## src/rtl/int_sched_pkg.sv

```systemverilog
// int_sched_pkg: shared definitions for the machine-mode interrupt scheduler.
// mip/mie bit positions, mcause codes, the mstatus.MIE index and the FSM state encoding.
package int_sched_pkg;

    localparam int unsigned XLEN            = 64;
    localparam int unsigned MIP_MEI_BIT     = 11;
    localparam int unsigned MIP_MTI_BIT     = 7;
    localparam int unsigned MIP_MSI_BIT     = 3;
    localparam int unsigned MSTATUS_MIE_BIT = 3;

    localparam logic [XLEN-1:0] CAUSE_MEI = 64'h8000_0000_0000_000B;
    localparam logic [XLEN-1:0] CAUSE_MSI = 64'h8000_0000_0000_0003;
    localparam logic [XLEN-1:0] CAUSE_MTI = 64'h8000_0000_0000_0007;

    // One-hot request FSM encoding
    typedef enum logic [2:0] {
        ST_IDLE = 3'b001,
        ST_REQ  = 3'b010,
        ST_BUSY = 3'b100
    } state_t;

    // Compact pending/eligible vector, one bit per source
    typedef struct packed {
        logic mei;
        logic msi;
        logic mti;
    } irq_vec_t;

endpackage

```

## src/rtl/int_sched_if.sv

```systemverilog
// int_sched_if: bundle between interrupt sources/CSRs/CLINT and the scheduler.
// master = environment side (sources, CSR file, CLINT); slave = int_sched.
interface int_sched_if;
    import int_sched_pkg::*;

    logic            irq_ext_i;
    logic            irq_sw_i;
    logic            irq_timer_i;
    logic [XLEN-1:0] csr_mie;
    logic [XLEN-1:0] csr_mstatus;
    logic            int_ack_i;
    logic            mret_i;
    logic            int_req_o;
    logic [XLEN-1:0] int_cause_o;
    logic [XLEN-1:0] mip_o;

    modport master (
        output irq_ext_i, irq_sw_i, irq_timer_i, csr_mie, csr_mstatus, int_ack_i, mret_i,
        input  int_req_o, int_cause_o, mip_o
    );

    modport slave (
        input  irq_ext_i, irq_sw_i, irq_timer_i, csr_mie, csr_mstatus, int_ack_i, mret_i,
        output int_req_o, int_cause_o, mip_o
    );

endinterface

```

## src/rtl/int_sched_prio_enc.sv

```systemverilog
// int_prio_enc: fixed-priority encoder MEI > MSI > MTI producing a valid flag and mcause.
module int_prio_enc
    import int_sched_pkg::*;
(
    input  irq_vec_t        i_elig,
    output logic            o_valid,
    output logic [XLEN-1:0] o_cause
);

    // Pick the highest-priority eligible source
    always_comb begin
        o_valid = 1'b1;
        o_cause = '0;
        if (i_elig.mei)      o_cause = CAUSE_MEI;
        else if (i_elig.msi) o_cause = CAUSE_MSI;
        else if (i_elig.mti) o_cause = CAUSE_MTI;
        else                 o_valid = 1'b0;
    end

endmodule

```

## src/rtl/int_sched.sv

```systemverilog
// int_sched: latches interrupt lines into mip, masks with mie/mstatus.MIE and
// presents one stable request to the CLINT until mret.
// Optional feature: `define INT_SCHED_EXT_EDGE_EN makes MEI edge-triggered
// (set on a rising edge of irq_ext_i, cleared when the MEI request is acked).
module int_sched
    import int_sched_pkg::*;
(
    input  logic     clk,
    input  logic     rst,
    int_sched_if.slave bus
);

    irq_vec_t        r_mip;
    state_t          r_state;
    logic            r_req;
    logic [XLEN-1:0] r_cause;

    irq_vec_t        w_elig;
    logic            w_valid;
    logic [XLEN-1:0] w_cause;
    logic            w_mie_glb;
    logic            w_unused_csr;

    // Only three mie bits and one mstatus bit matter here
    assign w_unused_csr = ^{bus.csr_mie, bus.csr_mstatus};

    assign w_mie_glb  = bus.csr_mstatus[MSTATUS_MIE_BIT];
    assign w_elig.mei = w_mie_glb & r_mip.mei & bus.csr_mie[MIP_MEI_BIT];
    assign w_elig.msi = w_mie_glb & r_mip.msi & bus.csr_mie[MIP_MSI_BIT];
    assign w_elig.mti = w_mie_glb & r_mip.mti & bus.csr_mie[MIP_MTI_BIT];

    int_prio_enc u_prio_enc (
        .i_elig  (w_elig),
        .o_valid (w_valid),
        .o_cause (w_cause)
    );

`ifdef INT_SCHED_EXT_EDGE_EN
    logic r_ext_d;
    logic w_ext_rise;
    logic w_mei_clr;

    assign w_ext_rise = bus.irq_ext_i & ~r_ext_d;
    assign w_mei_clr  = (r_state == ST_REQ) && bus.int_ack_i && (r_cause == CAUSE_MEI);

    // Pending latch: MEI edge-set / ack-cleared (set wins), MSI/MTI level
    always_ff @(posedge clk or posedge rst) begin
        if (rst) begin
            r_ext_d <= 1'b0;
            r_mip   <= '0;
        end else begin
            r_ext_d   <= bus.irq_ext_i;
            r_mip.msi <= bus.irq_sw_i;
            r_mip.mti <= bus.irq_timer_i;
            if (w_ext_rise)     r_mip.mei <= 1'b1;
            else if (w_mei_clr) r_mip.mei <= 1'b0;
        end
    end
`else
    // Pending latch: all sources level-sensitive
    always_ff @(posedge clk or posedge rst) begin
        if (rst) begin
            r_mip <= '0;
        end else begin
            r_mip.mei <= bus.irq_ext_i;
            r_mip.msi <= bus.irq_sw_i;
            r_mip.mti <= bus.irq_timer_i;
        end
    end
`endif

    // Request FSM with registered request and locked cause
    always_ff @(posedge clk or posedge rst) begin
        if (rst) begin
            r_state <= ST_IDLE;
            r_req   <= 1'b0;
            r_cause <= '0;
        end else begin
            case (r_state)
                ST_IDLE: begin
                    if (w_valid) begin
                        r_state <= ST_REQ;
                        r_req   <= 1'b1;
                        r_cause <= w_cause;
                    end
                end
                ST_REQ: begin
                    // Ack takes precedence over a simultaneous loss of eligibility
                    if (bus.int_ack_i) begin
                        r_state <= ST_BUSY;
                        r_req   <= 1'b0;
                    end else if (!w_valid) begin
                        r_state <= ST_IDLE;
                        r_req   <= 1'b0;
                        r_cause <= '0;
                    end
                end
                ST_BUSY: begin
                    if (bus.mret_i) begin
                        r_state <= ST_IDLE;
                        r_cause <= '0;
                    end
                end
                default: begin
                    r_state <= ST_IDLE;
                    r_req   <= 1'b0;
                    r_cause <= '0;
                end
            endcase
        end
    end

    assign bus.int_req_o   = r_req;
    assign bus.int_cause_o = r_cause;

    // Map the compact pending vector onto the architectural mip layout
    always_comb begin
        bus.mip_o              = '0;
        bus.mip_o[MIP_MEI_BIT] = r_mip.mei;
        bus.mip_o[MIP_MTI_BIT] = r_mip.mti;
        bus.mip_o[MIP_MSI_BIT] = r_mip.msi;
    end

endmodule

```

## src/flat_wrapper.sv

```systemverilog
// flat-port wrapper written by rule: the top's interface ports become plain ports
module int_sched_flat import int_sched_pkg::*;
  (clk, rst, bus_irq_ext_i, bus_irq_sw_i, bus_irq_timer_i, bus_csr_mie, bus_csr_mstatus, bus_int_ack_i, bus_mret_i, bus_int_req_o, bus_int_cause_o, bus_mip_o);
  int_sched_if bus_i ();
  input  logic clk;
  input  logic rst;
  input wire logic [$bits(bus_i.irq_ext_i)-1:0] bus_irq_ext_i;
  input wire logic [$bits(bus_i.irq_sw_i)-1:0] bus_irq_sw_i;
  input wire logic [$bits(bus_i.irq_timer_i)-1:0] bus_irq_timer_i;
  input wire logic [$bits(bus_i.csr_mie)-1:0] bus_csr_mie;
  input wire logic [$bits(bus_i.csr_mstatus)-1:0] bus_csr_mstatus;
  input wire logic [$bits(bus_i.int_ack_i)-1:0] bus_int_ack_i;
  input wire logic [$bits(bus_i.mret_i)-1:0] bus_mret_i;
  output wire logic [$bits(bus_i.int_req_o)-1:0] bus_int_req_o;
  output wire logic [$bits(bus_i.int_cause_o)-1:0] bus_int_cause_o;
  output wire logic [$bits(bus_i.mip_o)-1:0] bus_mip_o;
  assign bus_i.irq_ext_i = bus_irq_ext_i;
  assign bus_i.irq_sw_i = bus_irq_sw_i;
  assign bus_i.irq_timer_i = bus_irq_timer_i;
  assign bus_i.csr_mie = bus_csr_mie;
  assign bus_i.csr_mstatus = bus_csr_mstatus;
  assign bus_i.int_ack_i = bus_int_ack_i;
  assign bus_i.mret_i = bus_mret_i;
  assign bus_int_req_o = bus_i.int_req_o;
  assign bus_int_cause_o = bus_i.int_cause_o;
  assign bus_mip_o = bus_i.mip_o;
  int_sched u_core (.clk(clk), .rst(rst), .bus(bus_i));
endmodule
```

## config.mk

```make
export PLATFORM = ihp-sg13g2
export DESIGN_NAME = int_sched_flat
export DESIGN_NICKNAME = d
export VERILOG_FILES = /design/src/rtl/int_sched_pkg.sv /design/src/rtl/int_sched_if.sv /design/src/rtl/int_sched_prio_enc.sv /design/src/rtl/int_sched.sv /design/src/flat_wrapper.sv
export SDC_FILE = /design/constraint.sdc
export NUM_CORES = 1
export LEC_CHECK = 0
export ABC_AREA = 1
export BUFFER_PORTS_ARGS = -buffer_cell sg13g2_buf_2
export CAP_MARGIN = 10
export CORE_MARGIN = 20
export CORE_UTILIZATION = 27
export DETAILED_ROUTE_END_ITERATION = 8
export GPL_ROUTABILITY_DRIVEN = 0
export PLACE_DENSITY_LB_ADDON = 0.2
export RECOVER_POWER = 25
export SLEW_MARGIN = 20
export SYNTH_ARGS = -nofsm -noshare
export SYNTH_HDL_FRONTEND = slang
export SYNTH_SLANG_ARGS = --single-unit
```

## constraint.sdc

```tcl
create_clock -name clk -period 1.3 [get_ports clk]
set_clock_uncertainty 0.05 [all_clocks]
set_input_delay 0.195 -clock clk [delete_from_list [all_inputs] [get_ports clk]]
set_output_delay 0.195 -clock clk [all_outputs]
set_load 0.05 [all_outputs]
```

==> results.txt, run 1 <==
First-pass GRT wire length: 5980 um
Mapped Cells: 173
Via count: 590
Hpwl dp: 4380 um
Worst path top cell family by delay: simple AND/OR/NAND/NOR gates
Std cell rows: 20
Syn_area_per_cell: 9.95 um^2
Register area: 490 um^2
RSZ-0062 raised after global routing: no
Worst Setup End Kind: flop
Ant diodes: 0
Largest net degree at the start of global routing: 7
Worst setup margin: 395 ps
Post-layout util: 31.9%
Post-route insts no fill: 193
Port bufs: 19
CORE AREA: 0.00602 mm^2
# fillers: 421
Sequential fraction of the synthesis area: 28.5%
Critical Path Most Common Cell: nand2_1
Fraction of layout cells with a size suffix above 1: 14.5%
Synthesis Warnings: 1
Vias in the first global route: 727
Commonest non-fill, non-tap cell in the layout: tielo
Worst hold slack: 61.7 ps
Main synth FF type: dfrbpq_1
Syn Std Cell Area: 0.00172 mm^2
Tapcells: 0
Max-fanout violation count: 0
Placed insts: 190
Setup crit start kind: flop
Pre-Repair DR Iteration Count: 3
Die footprint: 0.0144 mm^2
Multi-input logic area: 296 um^2
Initial core utilization: 28.6%
Final setup fails: 0
Drt total wl: 4670 um
Avg WL per Cell: 24.2 um
Setup Crit Path Kind: reg -> reg
Clk buf depth: 2
Setup TNS Final: 0 ps
Hold Crit Class: in -> reg
LEAKAGE: 256 nW
Worst slew pin tran: 165 ps
Number of buffers and inverters on the critical path: 1
Crit Path Max Fanout: 3
Pins Over Slew Limit: 0
Post-CTS sizing: 0
Root Buffer: buf_4
Area grow syn2layout: 11.7%
Total grt overflow: 0
Clock Latency Late Sink: 170 ps
Hold Buf Count CTS: 0
Critical path arrival: 900 ps
CTS Sinks: 10
Final Hold Viols: 0
Most frequent cells in the layout: tielo, buf_2, nand2_1
Worst path depth: 7
Cell Pwr Density: 709 mW/mm^2
Slew headroom: 93.4%
Yosys cell types: 17
H-tree Lvls: 1
Post-route ant nets: 0
Max Freq: 1110 MHz
CP max-delay cell: dfrbpq_1
Worst path cell trace: inv_2 -> nand3_1 -> nor3_2 -> nor2b_1 -> nand2_2 -> nand2_1 -> nand2_1
Die Y: 120 um
Drt drc: 0
# nets final: 330
Clock-pin transition on the worst setup and hold timing paths: 40 ps
GRT Util Overall: 4.12%
Worst hold path cell count: 1
Initial antenna violation count: 0
Fin crit period: 905 ps
CTS tree: built
Max incr delay on CP: 190 ps
Max VDD drop: 4330 uV
Initial DRC Count: 29
Die width: 120 um
Reg2Reg Setup Slack: 400 ps
Vias/cell: 3.06
Worst EP required: 1300 ps
Max-cap violation count: 0
Synth Register Bits: 10
Setup Buffers After CTS: 0
Post-Place Setup Slack: 317 ps
Num CTS Buffers: 3
IO Count: 264
Fin crit share: 69.6%
Outcome: complete, no violations
Worst reg2reg path depth: 7
==> kinds of logic after synthesis <==
logic type / Yosys count / synth area share, %
and+or+nand+nor: 31 / 16.1
AOI/OAI and AO/OA: 2 / 1.05
DFF: 10 / 28.5
other: 1 / 0.421
buffers and inverters: 129 / 54.0
==> flip-flops by register name, summed over array words and instances, names as in the netlist <==
signal	flops
u_core.bus.mip_o	3
u_core.bus.int_cause_o	3
u_core.r_state	3
u_core.bus.int_req_o	1
==> synth_stat cells, types with 2 or more instances <==
| library cell | number | area (um^2) |
|---|---|---|
| a21oi_1 | 2 | 18.1 |
| nand2_1 | 15 | 109 |
| dfrbpq_1 | 10 | 490 |
| nand3_1 | 5 | 45.4 |
| buf_1 | 122 | 885 |
| nor3_2 | 2 | 32.7 |
| inv_1 | 4 | 21.8 |
| nand2b_1 | 2 | 18.1 |
| inv_2 | 3 | 21.8 |
==> path summary, 6_finish.rpt <==
check | endpoint | start
min in group asynchronous | u_core.bus.int_req_o$_DFFE_PP0P_ | rst
max | u_core.bus.int_cause_o[2]$_DFFE_PP0P_ | u_core.r_state[1]$_DFFE_PP0P_
max reg2reg | u_core.bus.int_cause_o[2]$_DFFE_PP0P_ | u_core.r_state[1]$_DFFE_PP0P_
min | u_core.bus.mip_o[7]$_DFF_PP0_ | bus_irq_timer_i
min reg2reg | u_core.bus.int_cause_o[3]$_DFFE_PP0P_ | u_core.bus.int_cause_o[3]$_DFFE_PP0P_
max in group asynchronous | u_core.bus.int_cause_o[3]$_DFFE_PP0P_ | rst
==> worst reg2reg max path, stage by stage (launching register included) <==
cell and delay, ps:
dfrbpq_1 190, inv_2 40, nand3_1 160, nor3_2 160, nor2b_1 60, nand2_2 50, nand2_1 50, nand2_1 30
==> routing by layer <==
layer / wire, um / GRT usage [%] / vias to the layer above / share of wire (%)
Metal1: - / - / 335 / -
Metal5: 0 / 0 / - / 0
Metal3: 2970 / 9.33 / 0 / 64
Metal2: 1700 / 6.72 / 255 / 36
Metal4: 0 / 0 / 0 / 0
==> layout make-up <==
cell class / instances / share of cell area [%]
timing repair buffer: 20 / 9.34
clock buffer: 3 / 2.26
sequential: 10 / 25.5
inverter: 7 / 2.26
multi-input combinational: 33 / 15.4
tie: 120 / 45.3
==> stage by stage <==
stage          total power [W]  cell area, um^2
6_report               0.00136             1920
4_1_cts                0.00135             1920
2_1_floorplan          0.00118             2590
5_1_grt                0.00144             1920
3_5_place_dp           0.00120             1880
3_3_place_gp           0.00120             1880
==> power by group <==
group / switching (W) / internal (W)
registers: 0.0000247 / 0.000510
clock network: 0.0000642 / 0.0000846
logic: 0.000584 / 0.0000968
total: 0.000673 / 0.000691
Note: power is estimated with default switching activity, not from simulation.
==> run 2, diff against run 1 <==
--- a/config.mk
+++ b/config.mk
@@ -5,11 +5,11 @@
 export SDC_FILE = /design/constraint.sdc
 export NUM_CORES = 1
 export LEC_CHECK = 0
-export ABC_AREA = 1
+export ABC_AREA = 0
 export BUFFER_PORTS_ARGS = -buffer_cell sg13g2_buf_2
 export CAP_MARGIN = 10
 export CORE_MARGIN = 20
-export CORE_UTILIZATION = 27
+export CORE_UTILIZATION = 23
 export DETAILED_ROUTE_END_ITERATION = 8
 export GPL_ROUTABILITY_DRIVEN = 0
 export PLACE_DENSITY_LB_ADDON = 0.2
==> constraint.sdc (replaced) <==
create_clock -name clk -period 0.8 [get_ports clk]
set_clock_uncertainty 0.05 [all_clocks]
set_input_delay 0.12 -clock clk [delete_from_list [all_inputs] [get_ports clk]]
set_output_delay 0.12 -clock clk [all_outputs]
set_load 0.05 [all_outputs]
==> run 2 against run 1 <==
  * The flow now finishes with violations (setup timing)
  * Synthesized cell count is 4.0% higher
  * Clock-buffer cell count is 1 higher
  * Sequential cell count stayed put
  * First-iteration DRC count is 34% lower
  * Combinational power is 36% higher
  * Critical path depth is 3 lower
  * Via count is 24% higher
  * Wire length is 12% higher
  * Global-route usage hardly changed
  * Utilization is 1.3 points lower
  * Critical endpoint is now u_core.bus.int_cause_o[3]$_DFFE_PP0P_
  * Largest power group unchanged
==> results.txt, run 2 <==
GRT Util Overall: 4.09% (-0.031 points)
Die Y: 128 um (+7.2%)
Total grt overflow: 0 (unchanged)
Most frequent cells in the layout: tielo, buf_1, buf_2
Initial core utilization: 24.6% (-3.9 points)
Failing checks: setup timing
Max-fanout violation count: 0 (unchanged)
Number of buffers and inverters on the critical path: 0 (-1)
Clock-pin transition on the worst setup and hold timing paths: 40 ps (about the same)
Worst path top cell family by delay: simple AND/OR/NAND/NOR gates
Std cell rows: 22 (+10%)
Main synth FF type: dfrbpq_1
Worst hold slack: 140 ps (+78.5 ps)
CORE AREA: 0.00730 mm^2 (+21%)
Top-count cell post-synth: buf_1
Leading area contributor after synthesis: buf_1
Post-route ant nets: 0 (unchanged)
RSZ-0062 raised after global routing: yes
Slew headroom: 90.9% (-2.5 points)
Num CTS Buffers: 3 (unchanged)
Drt total wl: 5230 um (+12%)
Fin crit period: 874 ps (-30.6 ps)
Syn Std Cell Area: 0.00180 mm^2 (+4.5%)
Crit Path Max Fanout: 6 (+3)
CP max-delay cell: dfrbpq_2
Final setup fails: 5 (+5)
Fraction of layout cells with a size suffix above 1: 16.1% (+1.6 points)
Setup crit start kind: flop
Setup Crit Path Kind: reg -> reg
Synth Register Bits: 10 (unchanged)
Cell Pwr Density: 879 mW/mm^2 (+24%)
Clock Latency Late Sink: 170 ps (about the same)
Worst path cell trace: nand3b_1 -> a221oi_1 -> or2_1 -> a21o_1
LEAKAGE: 319 nW (+24%)
Post-place instance area: 0.00213 mm^2 (+13%)
Yosys cell types: 21 (+4)
CTS Sinks: 10 (unchanged)
Mapped Cells: 180 (+4.0%)
Top cell type's share of synthesized area: 49.2% (-2.2 points)
Final Hold Viols: 0 (unchanged)
Max-cap violation count: 0 (unchanged)
Port bufs: 19 (unchanged)
Vias in the first global route: 883 (+21%)
Synthesis Warnings: 1 (unchanged)
Worst EP required: 810 ps (-490 ps)
Max incr delay on CP: 220 ps (+30 ps)
Worst setup margin: -74.1 ps (-469 ps)
Tapcells: 0 (unchanged)
Max Freq: 1140 MHz (+3.5%)
Worst Setup End Kind: flop
Initial antenna violation count: 0 (unchanged)
Sequential fraction of the synthesis area: 27.2% (-1.2 points)
H-tree Lvls: 1 (unchanged)
Worst slew pin tran: 227 ps (+61.7 ps)
Fin crit share: 109% (+40 points)
Pins Over Slew Limit: 0 (unchanged)
Largest net degree at the start of global routing: 9 (+2)
Max VDD drop: 6020 uV (+39%)
Syn_area_per_cell: 10.0 um^2 (+0.47%)
Placed insts: 217 (+14%)
CTS tree: built
Vias/cell: 3.25 (+6.5%)
Critical path arrival: 880 ps (-20 ps)
Post-layout util: 30.7% (-1.3 points)
Area contributors post-synth: buf_1, dfrbpq_1, o21ai_1
Total power: 0.00197 W (+44%)
Hpwl dp: 4820 um (+10%)
Initial DRC Count: 19 (-34%)
Post-route insts no fill: 224 (+16%)
Avg WL per Cell: 23.4 um (-3.5%)
Commonest non-fill, non-tap cell in the layout: tielo
Drt drc: 0 (unchanged)
First-pass GRT wire length: 6900 um (+15%)
Hold Crit Class: in -> async
# nets final: 360 (+9.1%)
Pre-Repair DR Iteration Count: 4 (+1)
Design area: 0.00224 mm^2 (+16%)
Outcome: finished with violations
Worst path depth: 4 (-3)
Die footprint: 0.0165 mm^2 (+15%)
IO Count: 264 (unchanged)
Worst reg2reg path depth: 4 (-3)
Clk buf depth: 2 (unchanged)
Via count: 729 (+24%)
Area grow syn2layout: 24.4%
Ant diodes: 0 (unchanged)
Commonest cells post-synth: buf_1, dfrbpq_1, inv_1, o21ai_1, nand2_1
Root Buffer: buf_4
Die width: 128 um (+7.2%)
-- run 2: changes by cell type in the layout (fill, tap and decap cells not counted), moves of 3 or more --
cell / delta
dlygate4sd3_1: +3
inv_1: +3
a22oi_1: +3
dfrbpq_2: +6
buf_1: +19
dfrbpq_1: -6
nor2_1: +3
and2_1: +3
o21ai_1: +7
inv_2: -3
nand2_1: -11
-- run 2: layout make-up --
type / instances / area, um^2
Fill cell: 514 / 5070
Tie cell: 120 / 871
Sequential cell: 10 / 501
Multi-Input combinational cell: 40 / 396
Timing Repair Buffer: 43 / 383
Clock buffer: 4 / 50.8
Inverter: 7 / 38.1
-- run 2: per-layer routing --
metal   routed length [um]  global-route usage (%)  share of wire (%)
Metal5                   0                       0                  0
Metal4                  12                       0               0.23
Metal3                3030                    8.71                 58
Metal2                2190                    7.42                 42
-- run 2: metrics by stage --
step           setup slack (ps)  setup TNS (ps)
2_1_floorplan             -99.6            -274
3_3_place_gp              -90.8            -346
5_1_grt                    -117            -543
4_1_cts                   -67.1            -192
6_report                  -74.1            -213
3_5_place_dp              -91.7            -303
-- run 2: cell families after synthesis --
group,synth area share (%)
AOI/OAI and AO/OA,9.17
other,0.403
buffers and inverters,51.3
DFF,27.2
and+or+nand+nor,11.9
-- run 2: worst reg2reg max path: stages (launching register included) --
cell      delay [ps]
dfrbpq_2         220
nand3b_1         130
a221oi_1         150
or2_1            120
a21o_1           100
-- run 2: worst paths after layout --
| check | from | to | slack, ps |
|---|---|---|---|
| worst max-delay path | u_core.r_state[2]$_DFFE_PP0P_ | u_core.bus.int_cause_o[3]$_DFFE_PP0P_ | -70 |
| worst min-delay path | rst | u_core.bus.mip_o[11]$_DFF_PP0_ | 140 |
| max in group asynchronous | rst | u_core.r_state[2]$_DFFE_PP0P_ | 270 |
| worst max register to register | u_core.r_state[2]$_DFFE_PP0P_ | u_core.bus.int_cause_o[3]$_DFFE_PP0P_ | -70 |
| worst min register to register | u_core.bus.int_req_o$_DFFE_PP0P_ | u_core.bus.int_req_o$_DFFE_PP0P_ | 250 |
| min in group clk | bus_mret_i | u_core.r_state[2]$_DFFE_PP0P_ | 160 |
-- run 2: repair_timing --
item                       CTS  global route
hold buffers                 3             0
pin swaps                    4             3
setup endpoints to repair    6             8
gates resized for setup      4             4
setup buffers                1             0
hold endpoints to repair     3             0
-- run 2: power by group --
group / switching [W] / internal [W] / total [W]
combinational: 0.000799 / 0.000128 / 0.000927
sequential: 0.0000279 / 0.000753 / 0.000781
clock: 0.000108 / 0.000151 / 0.000260
total: 0.000936 / 0.00103 / 0.00197
==> run 3, diff against run 2 <==
--- a/config.mk
+++ b/config.mk
@@ -12,7 +12,7 @@
 export CORE_UTILIZATION = 23
 export DETAILED_ROUTE_END_ITERATION = 8
 export GPL_ROUTABILITY_DRIVEN = 0
-export PLACE_DENSITY_LB_ADDON = 0.2
+export PLACE_DENSITY_LB_ADDON = 0.08
 export RECOVER_POWER = 25
 export SLEW_MARGIN = 20
 export SYNTH_ARGS = -nofsm -noshare
==> run 3 against run 2 <==
  * The run still ends with setup timing unresolved
  * Design area increased by 1.3%
  * Global-route usage about the same
  * Via count fell by 0.69%
  * Sequential power about the same
  * Combinational power increased by 0.5%
  * Clock-buffer cell count did not move
  * Clock power barely moved
  * Power rose by 0.42%
  * First-iteration DRC count decreased by 32%
  * Sequential cell count unchanged
  * Largest power group unchanged
==> results.txt, run 3 (synthesis gave the netlist of run 2 again) <==
Worst path cell trace: nand3b_1 -> a221oi_1 -> or2_1 -> a21o_1
Clock power frac: 13.3% (about the same)
Tapcells: 0 (unchanged)
Fin crit period: 851 ps (-23.5 ps)
Switching share of power: 47.4% (-0.091 points)
Pins Over Slew Limit: 0 (unchanged)
Root Buffer: buf_4
Worst slew pin tran: 235 ps (+8.22 ps)
Fraction of layout cells with a size suffix above 1: 16.0% (-0.071 points)
Drt total wl: 5190 um (-0.90%)
Slew headroom: 90.6% (-0.33 points)
Final setup fails: 5 (unchanged)
Reg2Reg Setup Slack: -50 ps (+20 ps)
Max-fanout violation count: 0 (unchanged)
Cell Pwr Density: 872 mW/mm^2 (-0.86%)
Worst setup margin: -50.6 ps (+23.5 ps)
Failing checks: setup timing
Post-place instance area: 0.00211 mm^2 (-0.85%)
GRT Util Overall: 4.11% (+0.019 points)
Max VDD drop: 5300 uV (-12%)
Worst path depth: 4 (unchanged)
Ant diodes: 0 (unchanged)
Most frequent cells in the layout: tielo, buf_1, buf_2
Placed insts: 216 (-0.46%)
Die Y: 128 um (unchanged)
CORE AREA: 0.00730 mm^2 (unchanged)
RSZ-0062 raised after global routing: yes
Drt drc: 0 (unchanged)
Crit Path Max Fanout: 6 (unchanged)
CTS tree: built
Vias in the first global route: 895 (+1.4%)
Commonest non-fill, non-tap cell in the layout: tielo
IO Count: 264 (unchanged)
Clock Latency Late Sink: 170 ps (about the same)
Part of the power in registers: 39.6% (about the same)
Max incr delay on CP: 210 ps (about the same)
Fin crit share: 106% (-2.9 points)
# fillers: 503 (-2.1%)
Post-route ant nets: 0 (unchanged)
Max-cap violation count: 0 (unchanged)
Setup TNS Final: -112 ps (+101 ps)
CP max-delay cell: dfrbpq_2
Clk buf depth: 2 (unchanged)
Critical path arrival: 860 ps (-20 ps)
LEAKAGE: 319 nW (+0.17%)
Largest net degree at the start of global routing: 9 (unchanged)
Clock-pin transition on the worst setup and hold timing paths: 40 ps (about the same)
Hold Crit Class: in -> async
Combinational power share: 47.1% (about the same)
Hpwl dp: 4770 um (-1.1%)
CTS Sinks: 10 (unchanged)
Outcome: finished with violations
Post-Place Setup Slack: -71.6 ps (+20.0 ps)
Worst reg2reg path depth: 4 (unchanged)
Design internal power: 0.00104 W (+0.60%)
Vias/cell: 3.22 (-1.1%)
Avg WL per Cell: 23.0 um (-1.3%)
Die footprint: 0.0165 mm^2 (unchanged)
Initial core utilization: 24.6% (unchanged)
Max Freq: 1180 MHz (+2.8%)
Worst EP required: 810 ps (about the same)
Initial antenna violation count: 0 (unchanged)
Setup crit start kind: flop
Worst path top cell family by delay: simple AND/OR/NAND/NOR gates
Via count: 724 (-0.69%)
First-pass GRT wire length: 6900 um (+0.10%)
Initial DRC Count: 13 (-6)
Pre-Repair DR Iteration Count: 4 (unchanged)
Design area: 0.00227 mm^2 (+1.3%)
Crit Reg-Reg Endpoint: u_core.bus.int_cause_o[3]$_DFFE_PP0P_
Crit path launch: u_core.r_state[2]$_DFFE_PP0P_
P_sw: 0.000938 W (+0.23%)
Post-route insts no fill: 225 (+0.45%)
Final Hold Viols: 0 (unchanged)
Die width: 128 um (unchanged)
Port bufs: 19 (unchanged)
Num CTS Buffers: 3 (unchanged)
Total power: 0.00198 W (+0.42%)
FF-to-FF Start: u_core.r_state[2]$_DFFE_PP0P_
# nets final: 361 (+0.28%)
H-tree Lvls: 1 (unchanged)
Crit path to: u_core.bus.int_cause_o[3]$_DFFE_PP0P_
Total grt overflow: 0 (unchanged)
Std cell rows: 22 (unchanged)
Area grow syn2layout: 26.0%
Worst Setup End Kind: flop
Setup Crit Path Kind: reg -> reg
Number of buffers and inverters on the critical path: 0 (unchanged)
==> run 3: changes by cell type in the layout (fill, tap and decap cells not counted), sizes merged <==
cell | previous run | this run
buf | 44 | 45
==> run 3: power by group through the flow <==
| stage | combinational (W) | sequential, W | clock (W) |
|---|---|---|---|
| after floorplan | 0.000795 | 0.000862 | 0 |
| after detailed placement | 0.000879 | 0.000788 | 0 |
| after CTS | 0.000893 | 0.000784 | 0.000276 |
| final | 0.000932 | 0.000782 | 0.000263 |
| after global routing | 0.000989 | 0.000788 | 0.000302 |
| after global placement | 0.000882 | 0.000786 | 0 |
==> run 3: area by class of cell <==
type / instances / area (um^2) / share of cell area [%]
Tie cell: 120 / 871 / 38.4
Clock buffer: 4 / 50.8 / 2.24
Sequential cell: 10 / 501 / 22.1
Timing Repair Buffer: 44 / 415 / 18.3
Multi-Input combinational cell: 40 / 392 / 17.3
Inverter: 7 / 38.1 / 1.68
==> run 3: repair_timing <==
action | 4_1_cts | 5_1_grt
pin swaps | 3 | 3
hold buffers | 3 | 0
gates resized for setup | 4 | 8
setup buffers | 1 | 2
hold endpoints to repair | 3 | 0
setup endpoints to repair | 6 | 7
==> run 3: worst min path at each step <==
| stage | from | end | cells past startpoint |
|---|---|---|---|
| global route | rst | u_core.bus.mip_o[11]$_DFF_PP0_ | 2 |
| detailed placement | bus_irq_timer_i | u_core.bus.mip_o[7]$_DFF_PP0_ | 1 |
| finish | rst | u_core.bus.mip_o[11]$_DFF_PP0_ | 2 |
| global placement | bus_irq_timer_i | u_core.bus.mip_o[7]$_DFF_PP0_ | 1 |
| floorplan | bus_irq_ext_i | u_core.bus.mip_o[11]$_DFF_PP0_ | 0 |
| CTS | rst | u_core.bus.mip_o[11]$_DFF_PP0_ | 2 |
==> run 3: routing by layer <==
| metal | routed length, um | part of all wire, % | GRT usage (%) |
|---|---|---|---|
| Metal2 | 2120 | 41 | 7.53 |
| Metal3 | 3020 | 58 | 8.69 |
| Metal4 | 39 | 0.75 | 0 |
| Metal5 | 0 | 0 | 0 |
==> run 3: metrics by stage <==
stage | hold slack (ps) | util (%)
CTS | 135 | 30.5
finish | 131 | 31.0
global route | 128 | 31.0
detailed placement | 162 | 28.9
global placement | 163 | 28.9
floorplan | 102 | -
